[config.mk]
export PLATFORM = ihp-sg13g2
export DESIGN_NAME = macguffin_mode_engine
export DESIGN_NICKNAME = d
export VERILOG_FILES = /design/src/rtl/macguffin_mode_engine.sv
export SDC_FILE = /design/constraint.sdc
export NUM_CORES = 1
export LEC_CHECK = 0
export BUFFER_PORTS_ARGS = -buffer_cell sg13g2_buf_2
export CAP_MARGIN = 15
export CORE_UTILIZATION = 46
export DETAILED_ROUTE_END_ITERATION = 6
export PLACE_DENSITY_LB_ADDON = 0.15
export SETUP_SLACK_MARGIN = 0.02
export SKIP_CTS_REPAIR_TIMING = 1
export SLEW_MARGIN = 20
export SYNTH_ARGS = -nofsm -noshare
export SYNTH_HDL_FRONTEND = slang
export SYNTH_SLANG_ARGS = --single-unit
[constraint.sdc]
create_clock -name clk -period 4.19 [get_ports clk]
set_input_delay 0.2095 -clock clk [delete_from_list [all_inputs] [get_ports clk]]
set_output_delay 0.2095 -clock clk [all_outputs]
set_load 0.01 [all_outputs]
[src/rtl/macguffin_mode_engine.sv]
// macguffin_mode_engine: ECB/CBC/CTR chaining front-end for an external MacGuffin core, with output FIFO.
module macguffin_mode_engine #(
    parameter int BLOCK_W   = 64,
    parameter int OUT_DEPTH = 4,
    parameter int CNT_W     = 32
) (
    input  logic               clk,
    input  logic               rst,
    input  logic [1:0]         mode,
    input  logic [BLOCK_W-1:0] iv,
    input  logic [BLOCK_W-1:0] s_axis_tdata,
    input  logic               s_axis_tvalid,
    output logic               s_axis_tready,
    input  logic               s_axis_tlast,
    output logic [BLOCK_W-1:0] m_axis_tdata,
    output logic               m_axis_tvalid,
    input  logic               m_axis_tready,
    output logic               m_axis_tlast,
    output logic [BLOCK_W-1:0] core_req_data,
    output logic               core_req_valid,
    input  logic               core_req_ready,
    input  logic [BLOCK_W-1:0] core_resp_data,
    input  logic               core_resp_valid,
    output logic [CNT_W-1:0]   blocks_done
);
    localparam int PW = $clog2(OUT_DEPTH);
    localparam int CW = PW + 1;

    typedef enum logic [1:0] {IDLE, REQ, WAIT, PUSH} state_t;

    state_t             state, state_nx;
    logic [BLOCK_W-1:0] p_q, chain_q, ctr_q, r_q;
    logic               last_q, first_beat;
    logic [1:0]         mode_q;
    logic [BLOCK_W:0]   mem [OUT_DEPTH];
    logic [PW-1:0]      wr_ptr, rd_ptr;
    logic [CW-1:0]      count;
    logic               in_fire, push, pop, is_cbc, is_ctr, resp_take;

    // Reserved mode 3 falls through to ECB because neither flag is set.
    assign is_cbc    = mode_q == 2'd1;
    assign is_ctr    = mode_q == 2'd2;
    assign s_axis_tready = rst && state == IDLE && count < CW'(OUT_DEPTH);
    assign in_fire   = s_axis_tvalid && s_axis_tready;
    assign resp_take = state == WAIT && core_resp_valid;
    assign push      = state == PUSH;
    assign m_axis_tvalid = count != '0;
    assign pop       = m_axis_tvalid && m_axis_tready;
    assign {m_axis_tdata, m_axis_tlast} = m_axis_tvalid ? mem[rd_ptr] : '0;

    always_comb begin
        state_nx       = state;
        core_req_valid = 1'b0;
        core_req_data  = '0;
        case (state)
            IDLE: state_nx = in_fire ? REQ : IDLE;
            REQ: begin
                core_req_valid = 1'b1;
                core_req_data  = is_ctr ? ctr_q : is_cbc ? p_q ^ chain_q : p_q;
                state_nx       = core_req_ready ? WAIT : REQ;
            end
            WAIT: state_nx = core_resp_valid ? PUSH : WAIT;
            PUSH: state_nx = IDLE;
            default: state_nx = IDLE;
        endcase
    end

    always_ff @(posedge clk or negedge rst) begin
        if (!rst) begin
            state       <= IDLE;
            p_q         <= '0;
            chain_q     <= '0;
            ctr_q       <= '0;
            r_q         <= '0;
            last_q      <= 1'b0;
            mode_q      <= 2'd0;
            first_beat  <= 1'b1;
            wr_ptr      <= '0;
            rd_ptr      <= '0;
            count       <= '0;
            blocks_done <= '0;
        end else begin
            state <= state_nx;
            if (in_fire) begin
                p_q    <= s_axis_tdata;
                last_q <= s_axis_tlast;
                if (first_beat) begin
                    mode_q  <= mode;
                    chain_q <= iv;
                    ctr_q   <= iv;
                end
            end
            if (resp_take) begin
                r_q <= is_ctr ? p_q ^ core_resp_data : core_resp_data;
                if (is_cbc)
                    chain_q <= core_resp_data;
                if (is_ctr)
                    ctr_q <= ctr_q + BLOCK_W'(1);
            end
            if (push) begin
                wr_ptr      <= wr_ptr + PW'(1);
                blocks_done <= blocks_done + CNT_W'(1);
                first_beat  <= last_q;
            end
            if (pop)
                rd_ptr <= rd_ptr + PW'(1);
            if (push && !pop)
                count <= count + CW'(1);
            else if (!push && pop)
                count <= count - CW'(1);
        end
    end

    // Storage needs no reset: the head is masked to zero while the FIFO is empty.
    always_ff @(posedge clk) begin
        if (push)
            mem[wr_ptr] <= {r_q, last_q};
    end
endmodule

[ihp-sg13g2_excerpts/config.mk]
# Some lines of ihp-sg13g2/config.mk
# A value set with ?= is a default, which the design's own settings replace.
export DONT_USE_CELLS += \
sg13g2_lgcp_1 \
sg13g2_sighold \
sg13g2_slgcp_1 \
sg13g2_dfrbp_2
export IO_PLACER_V ?= Metal2
export IO_PLACER_H ?= Metal3
export MIN_ROUTING_LAYER    ?= Metal2
export MAX_ROUTING_LAYER    ?= Metal5
[ihp-sg13g2_excerpts/tech.lef]
# Some lines of ihp-sg13g2/lef/sg13g2_tech.lef
LAYER Metal2
  TYPE ROUTING ;
  DIRECTION VERTICAL ;
  PITCH 0.48 ;
  WIDTH 0.20 ;
END Metal2
LAYER Metal3
  TYPE ROUTING ;
  DIRECTION HORIZONTAL ;
  PITCH 0.42 ;
  WIDTH 0.20 ;
END Metal3
LAYER Metal4
  TYPE ROUTING ;
  DIRECTION VERTICAL ;
  PITCH 0.48 ;
  WIDTH 0.20 ;
END Metal4
LAYER Metal5
  TYPE ROUTING ;
  DIRECTION HORIZONTAL ;
  PITCH 0.42 ;
  WIDTH 0.20 ;
END Metal5
# Some lines of ihp-sg13g2/lef/sg13g2_stdcell.lef
SITE CoreSite
  CLASS CORE ;
  SIZE 0.48 BY 3.78 ;
END CoreSite
[ihp-sg13g2_excerpts/setRC.tcl]
# Some lines of ihp-sg13g2/setRC.tcl
# kohm/um and pF/um, for estimates until the routed wires are extracted.
set_layer_rc -layer Metal2 -resistance 2.53519E-03 -capacitance 1.69121E-04
set_layer_rc -layer Metal3 -resistance 1.54329E-03 -capacitance 1.82832E-04
set_layer_rc -layer Metal4 -resistance 6.31424E-04 -capacitance 1.66454E-04
set_layer_rc -layer Metal5 -resistance 6.84051E-04 -capacitance 8.57431E-05
set_wire_rc -signal -resistance 2.07259E-03 -capacitance 1.73072E-04
set_wire_rc -clock -resistance 2.48603E-03 -capacitance 1.44812E-04
[ihp-sg13g2_excerpts/cells.lib]
/* Parts of the Liberty data used for synthesis and timing (excerpt, values as in the source). It
   holds, for a selection of cell families, the type with the most instances after synthesis of the
   first run. It also covers part of the worst setup path after layout of the first run. Some of
   that path's arcs have their delay table, in full. Where several tables fit an arc's edges, the
   slowest sets its delay; tables that set no delay on this path are left out. Everything else is
   left out. */
/* ihp-sg13g2/lib/sg13g2_stdcell_typ_1p20V_25C.lib */
library (sg13g2_stdcell_typ_1p20V_25C) {
  delay_model : table_lookup;
  capacitive_load_unit (1,pf);
  leakage_power_unit : "1pW";
  time_unit : "1ns";
  voltage_unit : "1V";
  nom_temperature : 25;
  nom_voltage : 1.2;
  operating_conditions (sg13g2_stdcell_typ_1p20V_25C) {
    process : 1;
    temperature : 25;
    voltage : 1.2;
  }
  lu_table_template (TIMING_DELAY_7x7ds1) {
    variable_1 : input_net_transition;
    variable_2 : total_output_net_capacitance;
  }
  cell (sg13g2_buf_1) {
    area : 7.2576;
    cell_leakage_power : 110.317;
    pin (X) {
      direction : "output";
      function : "A";
      timing () {
        related_pin : "A";
        timing_sense : positive_unate;
        timing_type : combinational;
        cell_rise (TIMING_DELAY_7x7ds1) {
          index_1 ("0.0186, 0.0966, 0.174, 0.3294, 0.6408, 1.263, 2.5074");
          index_2 ("0.001, 0.0234, 0.039, 0.0648, 0.108, 0.18, 0.3");
          values ( \
            "0.0497009, 0.115315, 0.158891, 0.230819, 0.350969, 0.551218, 0.884669", \
            "0.0829743, 0.149228, 0.192875, 0.26469, 0.385024, 0.585176, 0.91895", \
            "0.103788, 0.170779, 0.214343, 0.286279, 0.406452, 0.606907, 0.940268", \
            "0.132908, 0.202704, 0.246186, 0.317797, 0.437829, 0.63809, 0.971759", \
            "0.172056, 0.249008, 0.292117, 0.363637, 0.483223, 0.683356, 1.01661", \
            "0.224761, 0.315172, 0.358203, 0.429152, 0.5489, 0.747993, 1.08054", \
            "0.295565, 0.406667, 0.45348, 0.525325, 0.64542, 0.845755, 1.1786" \
          );
        }
      }
    }
    pin (A) {
      direction : "input";
      capacitance : 0.00226339;
    }
  }
  cell (sg13g2_dfrbpq_1) {
    area : 48.9888;
    cell_leakage_power : 510.516;
    pin (Q) {
      direction : "output";
      function : "IQ";
    }
    pin (CLK) {
      direction : "input";
      capacitance : 0.00276968;
    }
    pin (D) {
      direction : "input";
      capacitance : 0.00141962;
    }
    pin (RESET_B) {
      direction : "input";
      capacitance : 0.00508666;
    }
    ff (IQ,IQN) {
      clear : "RESET_B'";
      clocked_on : "CLK";
      next_state : "D";
    }
  }
  cell (sg13g2_mux2_1) {
    area : 18.144;
    cell_leakage_power : 246.339;
    pin (X) {
      direction : "output";
      function : "(!S*A0)+(S*A1)";
    }
    pin (A0) {
      direction : "input";
      capacitance : 0.00278055;
    }
    pin (A1) {
      direction : "input";
      capacitance : 0.00288461;
    }
    pin (S) {
      direction : "input";
      capacitance : 0.00505031;
    }
  }
  cell (sg13g2_nand2_1) {
    area : 7.2576;
    cell_leakage_power : 81.2456;
    pin (Y) {
      direction : "output";
      function : "!(A*B)";
    }
    pin (A) {
      direction : "input";
      capacitance : 0.00288593;
    }
    pin (B) {
      direction : "input";
      capacitance : 0.00297812;
    }
  }
  cell (sg13g2_nor3_1) {
    area : 9.072;
    pin (Y) {
      direction : "output";
      function : "!(A+B+C)";
      timing () {
        related_pin : "C";
        timing_sense : negative_unate;
        timing_type : combinational;
        cell_rise (TIMING_DELAY_7x7ds1) {
          index_1 ("0.0186, 0.0966, 0.174, 0.3294, 0.6408, 1.263, 2.5074");
          index_2 ("0.001, 0.0234, 0.039, 0.0648, 0.108, 0.18, 0.3");
          values ( \
            "0.05497, 0.255903, 0.392517, 0.618077, 0.995398, 1.62475, 2.67217", \
            "0.079928, 0.28532, 0.42247, 0.648649, 1.02742, 1.6559, 2.70405", \
            "0.0963977, 0.315647, 0.452484, 0.678887, 1.0568, 1.68655, 2.73439", \
            "0.11943, 0.375461, 0.516709, 0.74326, 1.12112, 1.75048, 2.79877", \
            "0.152682, 0.473243, 0.633798, 0.873176, 1.25466, 1.88333, 2.93113", \
            "0.200094, 0.611651, 0.809913, 1.09075, 1.50509, 2.14683, 3.19143", \
            "0.268871, 0.802406, 1.05985, 1.41127, 1.91209, 2.6306, 3.7215" \
          );
        }
      }
    }
    pin (A) {
      direction : "input";
      capacitance : 0.00301098;
    }
    pin (B) {
      direction : "input";
      capacitance : 0.00302226;
    }
    pin (C) {
      direction : "input";
      capacitance : 0.00289876;
    }
  }
  cell (sg13g2_xnor2_1) {
    area : 14.5152;
    pin (Y) {
      direction : "output";
      function : "!(A^B)";
      timing () {
        related_pin : "B";
        timing_sense : positive_unate;
        timing_type : combinational;
        when : "A";
        cell_rise (TIMING_DELAY_7x7ds1) {
          index_1 ("0.0186, 0.0966, 0.174, 0.3294, 0.6408, 1.263, 2.5074");
          index_2 ("0.001, 0.0234, 0.039, 0.0648, 0.108, 0.18, 0.3");
          values ( \
            "0.0680719, 0.134896, 0.177704, 0.248856, 0.36832, 0.567506, 0.899342", \
            "0.100331, 0.168662, 0.211868, 0.283028, 0.402285, 0.601294, 0.933372", \
            "0.121679, 0.190904, 0.234317, 0.305513, 0.424818, 0.623668, 0.955764", \
            "0.151833, 0.223555, 0.266759, 0.337825, 0.457747, 0.656362, 0.988317", \
            "0.193827, 0.272249, 0.315637, 0.386263, 0.505466, 0.704191, 1.03646", \
            "0.248798, 0.339586, 0.384086, 0.45566, 0.573466, 0.77121, 1.1025", \
            "0.320612, 0.432492, 0.480335, 0.552726, 0.672576, 0.87284, 1.20327" \
          );
        }
      }
    }
    pin (A) {
      direction : "input";
      capacitance : 0.00562179;
    }
    pin (B) {
      direction : "input";
      capacitance : 0.00508831;
    }
  }
}
* Yosys cells after proc, flatten, opt, wreduce, memory -nomap -nowiden *
Memories as Yosys holds them, arrays and structs flattened.
Cells that the tools add are included.

operators by class
  $add $sub $neg = 6
  magnitude comparators = 1
  eq/ne operators = 5
  muxes and demuxes = 22
  bitwise gates (word level) = 2
  reduce and logical (&&, ||, !) cells = 13

operator list
  kind                     number
  $mux W64                 12
  $xor A64 B64 Y64         2
  $mux W65                 1
  $add A64 B1 Y64 const B  1
  $add A32 B1 Y32 const B  1
  $pmux W2 S4              1
  $logic_and A1 B1 Y1      7
  $eq A2 B2 Y1 const B     3
  $mux W3                  2
  $mux W1                  5
  $add A2 B1 Y2 const B    2
  $eq A2 B1 Y1 const B     2
  $add A3 B1 Y3 const B    1
  $lt A3 B3 Y1 const B     1
  $reduce_bool A3 Y1       1
  $sub A3 B1 Y3 const B    1
  $logic_not A1 Y1         2
  $logic_not A2 Y1         1
  $mux W2                  1
  $reduce_and A2 Y1        1
  $reduce_bool A2 Y1       1

storage, ports and cells
  register bits after elaboration = 301
  memory bits (writable) = 260
  input bits = 201
  memories = 1

memory list
  memory  words  width  rd ports  clocked after memory_dff  wr ports  line  text
  mem     4      65     1         0                         1         35    logic [BLOCK_W:0] mem [OUT_DEPTH];

* Logic depth before layout (Yosys ltp) *
Gate-level depths: netlist of the first run.

  word-level depth = 7
  gate-level depth with buffers = 10

* Least setup slack after synthesis of the first run *
Ideal clock, no wire load.

  path kind = reg2reg
  from = register ctr_q[34]
  to = register ctr_q[48]
  library setup time = 0.122 ns
  data arrival time = 1.293 ns
  data required time = 4.068 ns
  path slack = 2.775 ns
  stages on the path, launching flop included = 9
  path buffers = 3
  cells stage by stage = dfrbpq_1 -> buf_8 -> and4_1 -> buf_8 -> nand4_1 -> buf_4 -> nor4_2 -> and4_1 -> mux2_1

between the ends
  longest elaborated chain between the ends = 3

ends and longest elaborated chain
  element                 line  text
  start, declared         32    logic [BLOCK_W-1:0] p_q, chain_q, ctr_q, r_q;
  start signal, assigned  90    ctr_q <= iv;
  start signal, assigned  98    ctr_q <= ctr_q + BLOCK_W'(1);
  $add A64 B1 Y64         98
  $mux W64                97    if (is_ctr)
  $mux W64                93    if (resp_take) begin

Every way passes these cells.
A chain may end at the register's enable or synchronous reset.

* Final worst setup path of the first run *
  from = register mode_q[1]
  to = output core_req_data[20]

between the ends
  longest elaborated chain between the ends = 4
  elaborated cells between the ends (all ways) = 5

ends and longest elaborated chain
  element                 line  text
  start, declared         34    logic [1:0] mode_q;
  start signal, assigned  88    mode_q <= mode;
  $eq A2 B1 Y1            41    assign is_cbc = mode_q == 2'd1;
  $mux W64                59    core_req_data = is_ctr ? ctr_q : is_cbc ? p_q ^ chain_q : p_q;
  $mux W64 *              59
  $mux W64 *              55    case (state)
  end, declared           19    output logic [BLOCK_W-1:0] core_req_data,

Every way passes the cells marked *; elsewhere a longest branch is shown, timed or not.

* Cells and area after synthesis of the first run, for the excerpt's cell types *
instances and area
  library cell      number  area (µm²)
  dfrbpq_1          561     27482.7
  mux2_1            456     8273.7
  nand2_1           227     1647.5
  buf_1             218     1582.2
  xnor2_1           102     1480.6
  nor3_1            88      798.3
  other types (29)  1049    12104.6
  total             2701    53369.5

* Slew, load and delay along the final worst setup path of the first run *
Loads are pin plus wire capacitance. Wire resistance can move a delay away from a plain table lookup.

start of the path
  path kind = reg2out
  clock arrival at the launching flip-flop = 0.3298 ns

arcs
  library cell  arc       edge in and out  wire delay to the input (ns)  slew at the input (ns)  load capacitance (pF)  cell delay (ns)
  dfrbpq_1      CLK -> Q  rise -> rise     0.0000                        0.0241                  0.0458                 0.2857
  buf_1         A -> X    rise -> rise     0.0003                        0.1904                  0.0644                 0.2874
  buf_1         A -> X    rise -> rise     0.0018                        0.2661                  0.0365                 0.2256
  buf_1         A -> X    rise -> rise     0.0007                        0.1551                  0.0375                 0.2045
  buf_1         A -> X    rise -> rise     0.0007                        0.1586                  0.0262                 0.1739
  buf_1         A -> X    rise -> rise     0.0004                        0.1132                  0.0431                 0.2084
  nand2b_1      A_N -> Y  rise -> rise     0.0008                        0.1806                  0.0069                 0.1252
  xnor2_1       B -> Y    rise -> rise     0.0000                        0.0446                  0.0038                 0.0873
  nor2_1        B -> Y    rise -> fall     0.0000                        0.0670                  0.0035                 0.0426
  nor3_1        C -> Y    fall -> rise     0.0000                        0.0475                  0.0123                 0.1663
  buf_2         A -> X    rise -> rise     0.0003                        0.1874                  0.0130                 0.1398

at the end point
  data arrival time = 2.2820 ns
  data required time = 3.9805 ns
  path slack = 1.6985 ns

==> impl_metrics.toml, run 1 <==
[worst_setup_path]
slowest_delay_ps = 290
cp-start-kind = "flop"
crit_fanout = 8
crit_path_end_kind = "primary output"
cp_common_cell = "buf_1"
worstPathCellList = "buf_1 > buf_1 > buf_1 > buf_1 > buf_1 > nand2b_1 > xnor2_1 > nor2_1 > nor3_1 > buf_2"
slowest_stage = "dfrbpq_1"
arrival_ps = 2280
crit_required_ps = 3980
crit_type = "flop to primary output"

[status]
status = "complete, but fails checks"
violations = "fanout limit"

[yosys]
yosysMostFrequentCell = "dfrbpq_1"
synthCells = 2701
yosysSeqAreaShare = 0.5150
synth_area_um2 = 53370
ys_top_cells_by_area = "dfrbpq_1 51%, mux2_1 16%, mux4_1 4.6%"
synth-compound-area-share = 0.04353
synth_xor_area_frac = 0.04569
synth_warnings = 1
ys.flop_type = "dfrbpq_1"
synth_top_area_share = 0.5150
avgSynthCellArea_um2 = 19.76
yosys_register_bits = 561
synthSimpleGateAreaFrac = 0.1378
ys_types = 35
synth_comb_area_leader = "multiplexers"
synth_area_leader_cell = "dfrbpq_1"
ys_top_cells_by_count = "561 x dfrbpq_1, 456 x mux2_1, 227 x nand2_1, 218 x buf_1, 191 x nor2_1"
muxShareOfSynthArea = 0.2014

[clock_network]
htreeDepth = 4
cts_tree = "built"
clock_sinks = 561
clock_path_buffers = 3
clock_latency_ps = 350
cts_buffers = 88
root_buffer = "buf_16"
cts.clk_slew.worst_paths_ps = 20

[power_and_ir_drop]
vdd_drop_max_uv = 8505
p_int_mw = 17.27
power.density_nw_per_um2 = 368.5
clkPwrFrac = 0.220
power_mw = 23.19
leakage_nw = 3661
seq_power_share = 0.503
power_switching_mw = 5.912
sw_frac_of_total = 0.2549
pwr-share-comb = 0.277

[sta]
slew_violations = 0
setup_viol = 0
slew_headroom = 0.5718
worstMarginPinSlew_ps = 1074
rsz0062_at_grt = "false"
period_needed_ps = 2491
fin_setup_tns_ps = 0
fin_ws_ps = 1699
post-route-period-util = 0.5946
skew_ps = 19.18
hold_viol_final = 0
fmax_mhz = 401.4
drv_fanout = 1

[layout]
final_layout_size_suffix_gt1_frac = 0.1391
final_util = 0.5497
num-nets-final = 3613
area_growth_pct = 17.92
antenna_cells = 0

[floorplan]
nWellTaps = 0
dieArea_um2 = 141100
fp.dieH_um = 375.6
die_x_um = 375.6
core_area_um2 = 114500
initial_core_util = 0.4662
row_count = 89
io_pins = 365

[global_routing]
grt_overflow = 0
grt_pass1_vias = 22690
antenna_found_initial = 1
grt_max_degree = 17
track_usage = 0.1129
grt_pass1_wl_um = 181800

[routing]
via_per_inst = 6.218
drtAntennaViolNets = 0
dr.first_iter.drc_count = 1053
dr.pass1.iters = 5
drt-total-wl_um = 125000
wl_per_cell_um = 36.54
vias = 21270
drc = 0

[worst_hold_path]
min_path_type = "input port to flop"

[placed_design]
gp_congestion = 0.5594
pre_cts_ws_ps = 1827
port_buffers = 364
hpwl_um = 99610

[run]
drv_cap = 0
-- routing by layer --
layer   GRT usage  share of wire  vias up  routed length, µm
Metal2     0.2650           0.51    10040              64160
Metal3     0.1917           0.47      314              58600
Metal5          0        0.00029        -                 36
Metal4   0.001247          0.018        6               2198
Metal1          -              -    10920                  -
-- critical path: cells and delay by family, from the launching register on --
family                    cells  cell delay, ps
and+or+nand+nor               3             340
xor gates and xnor gates      1              90
buffers and inverters         6            1240
DFF                           1             290
-- power groups by stage --
stage                     registers, mW  clock network, mW  logic (mW)
after floorplan                    10.9                  0        5.17
after global placement             11.6                  0        6.30
after detailed placement           11.7                  0        6.39
after CTS                          11.7               5.12        6.42
after global routing               11.9               5.33        6.99
final                              11.7               5.10        6.42
-- kinds of logic after synthesis --
logic type             after synthesis
AND/OR/NAND/NOR                    850
multiplexers                       521
other                                1
flip-flops                         561
XOR/XNOR                           168
AO/OA/AOI/OAI                      232
buffers and inverters              368
-- placed cells by master (no fill, tap or decap), types with 99 or more instances in the layout --
cell,Yosys,routed
and2_1,99,99
buf_1,218,275
buf_2,79,369
dfrbpq_1,561,561
mux2_1,456,456
nand2_1,227,227
nor2_1,191,191
o21ai_1,129,129
tiehi,1,260
xnor2_1,102,102
-- final timing paths --
kind / cells after the start / slack (ps) / endpoint / from
min in group asynchronous: 2 / 270 / blocks_done[26] / rst
max in group asynchronous: 7 / 2600 / r_q[37] / rst
max: 10 / 1700 / core_req_data[20] / mode_q[1]
max reg2reg: 7 / 1820 / chain_q[50] / mode_q[0]
min reg2reg: 2 / 280 / chain_q[6] / chain_q[6]
min: 3 / 50 / chain_q[57] / core_resp_data[57]
-- flip-flops by register name (all words and copies together), names as in the netlist --
signal / count
state: 2
wr_ptr: 2
mode_q: 2
first_beat: 1
r_q: 64
chain_q: 64
blocks_done: 32
rd_ptr: 2
ctr_q: 64
p_q: 64
count: 3
last_q: 1
mem: 260
-- final cells by class --
class,count,area [µm²]
Clock buffer,98,4445
Clock inverter,1,5.443
Fill cell,5983,51560
Inverter,47,255.8
Multi-Input combinational cell,1771,22870
Sequential cell,561,27480
Tie cell,260,1887
Timing Repair Buffer,683,5988
-- per-stage QoR --
step	hold WS [ps]	std cells	cell area, µm²
after floorplan	260.8	2960	55250
after global placement	271.0	3284	57860
after detailed placement	276.6	3284	57860
after CTS	-2.644	3383	62310
after global routing	-0.02159	3421	62930
final	54.59	3421	62930
Note: power is estimated with default switching activity, not from simulation.
==> inputs of run 2 (changes only) <==
Clock period 4.19 ns to 2.48 ns, I/O delays scaled along.
==> run 2 against run 1 <==
Net effect: the run still ends with fanout limit unresolved; clock power is 68% higher; via count up 3.0%; utilization grew 2.1 points; critical path type unchanged; largest cell class unchanged.
==> impl_metrics.toml, run 2 (synthesized netlist as in run 1, its figures left out) <==
[status]
status = "complete, but fails checks"
violations = "fanout limit"

[global_routing]
grt_use_metal3 = 0.1928
busiest_layer = "Metal2"
track_usage = 0.1136
grt_max_degree = 17
grt_pass1_vias = 22670
grt_pass1_wl_um = 182700
grt_overflow = 0
grt_use_metal2 = 0.2677
use_metal4 = 0.0004157
antenna_found_initial = 0

[layout]
top_register = "mem"
layout_commonest_cell = "dfrbpq_1"
layout_common_cells = "561 x dfrbpq_1, 456 x mux2_1, 383 x buf_2, 290 x buf_1, 260 x tiehi"
area_growth_pct = 22.41
nFillCells = 5831
final_cell_area_um2 = 65330
largest_reg_flops = 260
antenna_cells = 0
num-nets-final = 3775
final_layout_size_suffix_gt1_frac = 0.1368

[clock_network]
cts_buffers = 88
root_buffer = "buf_16"
htreeDepth = 4
cts_tree = "built"
clock_sinks = 561
clock_latency_ps = 340
clock_path_buffers = 3
cts.clk_slew.worst_paths_ps = 20

[routing]
via_per_inst = 6.118
drtAntennaViolNets = 0
wl_metal3_um = 59400
wl_metal2_um = 65580
wl_metal4_um = 2519
vias = 21920
dr.pass1.iters = 5
drc = 0
drt-total-wl_um = 127500
wl_per_cell_um = 35.58
dr.first_iter.drc_count = 1133

[run]
drv_cap = 0

[worst_hold_path]
min_path_type = "input port to flop"
min_from = "core_resp_data[30]"

[floorplan]
initial_core_util = 0.4662
fp.dieH_um = 375.6
nWellTaps = 0
die_x_um = 375.6
io_pins = 365
dieArea_um2 = 141100
core_area_um2 = 114500
row_count = 89

[sta]
rsz0062_at_grt = "false"
fin_setup_tns_ps = 0
slew_violations = 0
fmax_mhz = 454.7
period_needed_ps = 2199
setup_viol = 0
skew_ps = 10.31
slew_headroom = 0.7699
post-route-period-util = 0.8869
hold_viol_final = 0
timing.hold.ws_ps = 25.26
drv_fanout = 1
worstMarginPinSlew_ps = 577.0

[worst_setup_path]
critPathLaunch = "mode_q[1]"
crit_fanout = 8
crit_path_end_kind = "primary output"
crit_type = "flop to primary output"
crit_required_ps = 2360
r2r_start = "ctr_q[8]"
arrival_ps = 2080
cp-start-kind = "flop"

[placed_design]
port_buffers = 364
hpwl_um = 100500
placedInstanceArea_um2 = 58090
gp_congestion = 0.5579

[power_and_ir_drop]
vdd_drop_max_uv = 7806
power_mw = 39.48
leakage_nw = 3559
power.density_nw_per_um2 = 604.3
[run 2: metal layers]
metal   vias to the layer above  share of wire
Metal1                    11230              -
Metal2                    10330           0.51
Metal3                      365           0.47
Metal4                        0          0.020
Metal5                        -              0
[run 2: metrics by stage]
step	worst slack, ps	cells	util
after global placement	524.8	3313	0.5073
after CTS	156.5	3412	0.5462
after detailed placement	405.7	3313	0.5073
final	280.6	3583	0.5706
after floorplan	1065	2960	-
after global routing	119.7	3583	0.5706
[run 2: where the power goes]
group | switching, mW | total [mW] | internal, mW
Clock | 2.82 | 8.56 | 5.73
Sequential | 2.20 | 19.7 | 17.5
Combinational | 5.04 | 11.2 | 6.17
Total | 10.1 | 39.5 | 29.4
[run 2: critical path: stages (launching register included)]
cell and delay [ps]:
dfrbpq_1 210, buf_1 230, buf_1 240, buf_1 180
buf_1 200, nand2b_1 120, xnor2_1 90, nor2_1 40
nor3_1 260, buf_2 170
[run 2: cell type report]
| type | count | area (µm²) | share of cell area |
|---|---|---|---|
| clock inverters | 1 | 5.443 | 0.00008332 |
| inverters | 47 | 255.8 | 0.003916 |
| repair buffers | 845 | 8386 | 0.1284 |
| clock buffers | 98 | 4445 | 0.06804 |
| multi-input cells | 1771 | 22870 | 0.3500 |
| tie cells | 260 | 1887 | 0.02888 |
| flip-flops and latches | 561 | 27480 | 0.4207 |
[run 2: worst paths after layout]
check	end	slack, ps	depth (start not counted)
worst min-delay path	chain_q[30]	30	3
worst max register to register	ctr_q[48]	350	6
min in group asynchronous	blocks_done[24]	210	2
max in group asynchronous	chain_q[34]	1030	6
worst max-delay path	core_req_data[34]	280	9
worst min register to register	blocks_done[31]	280	1
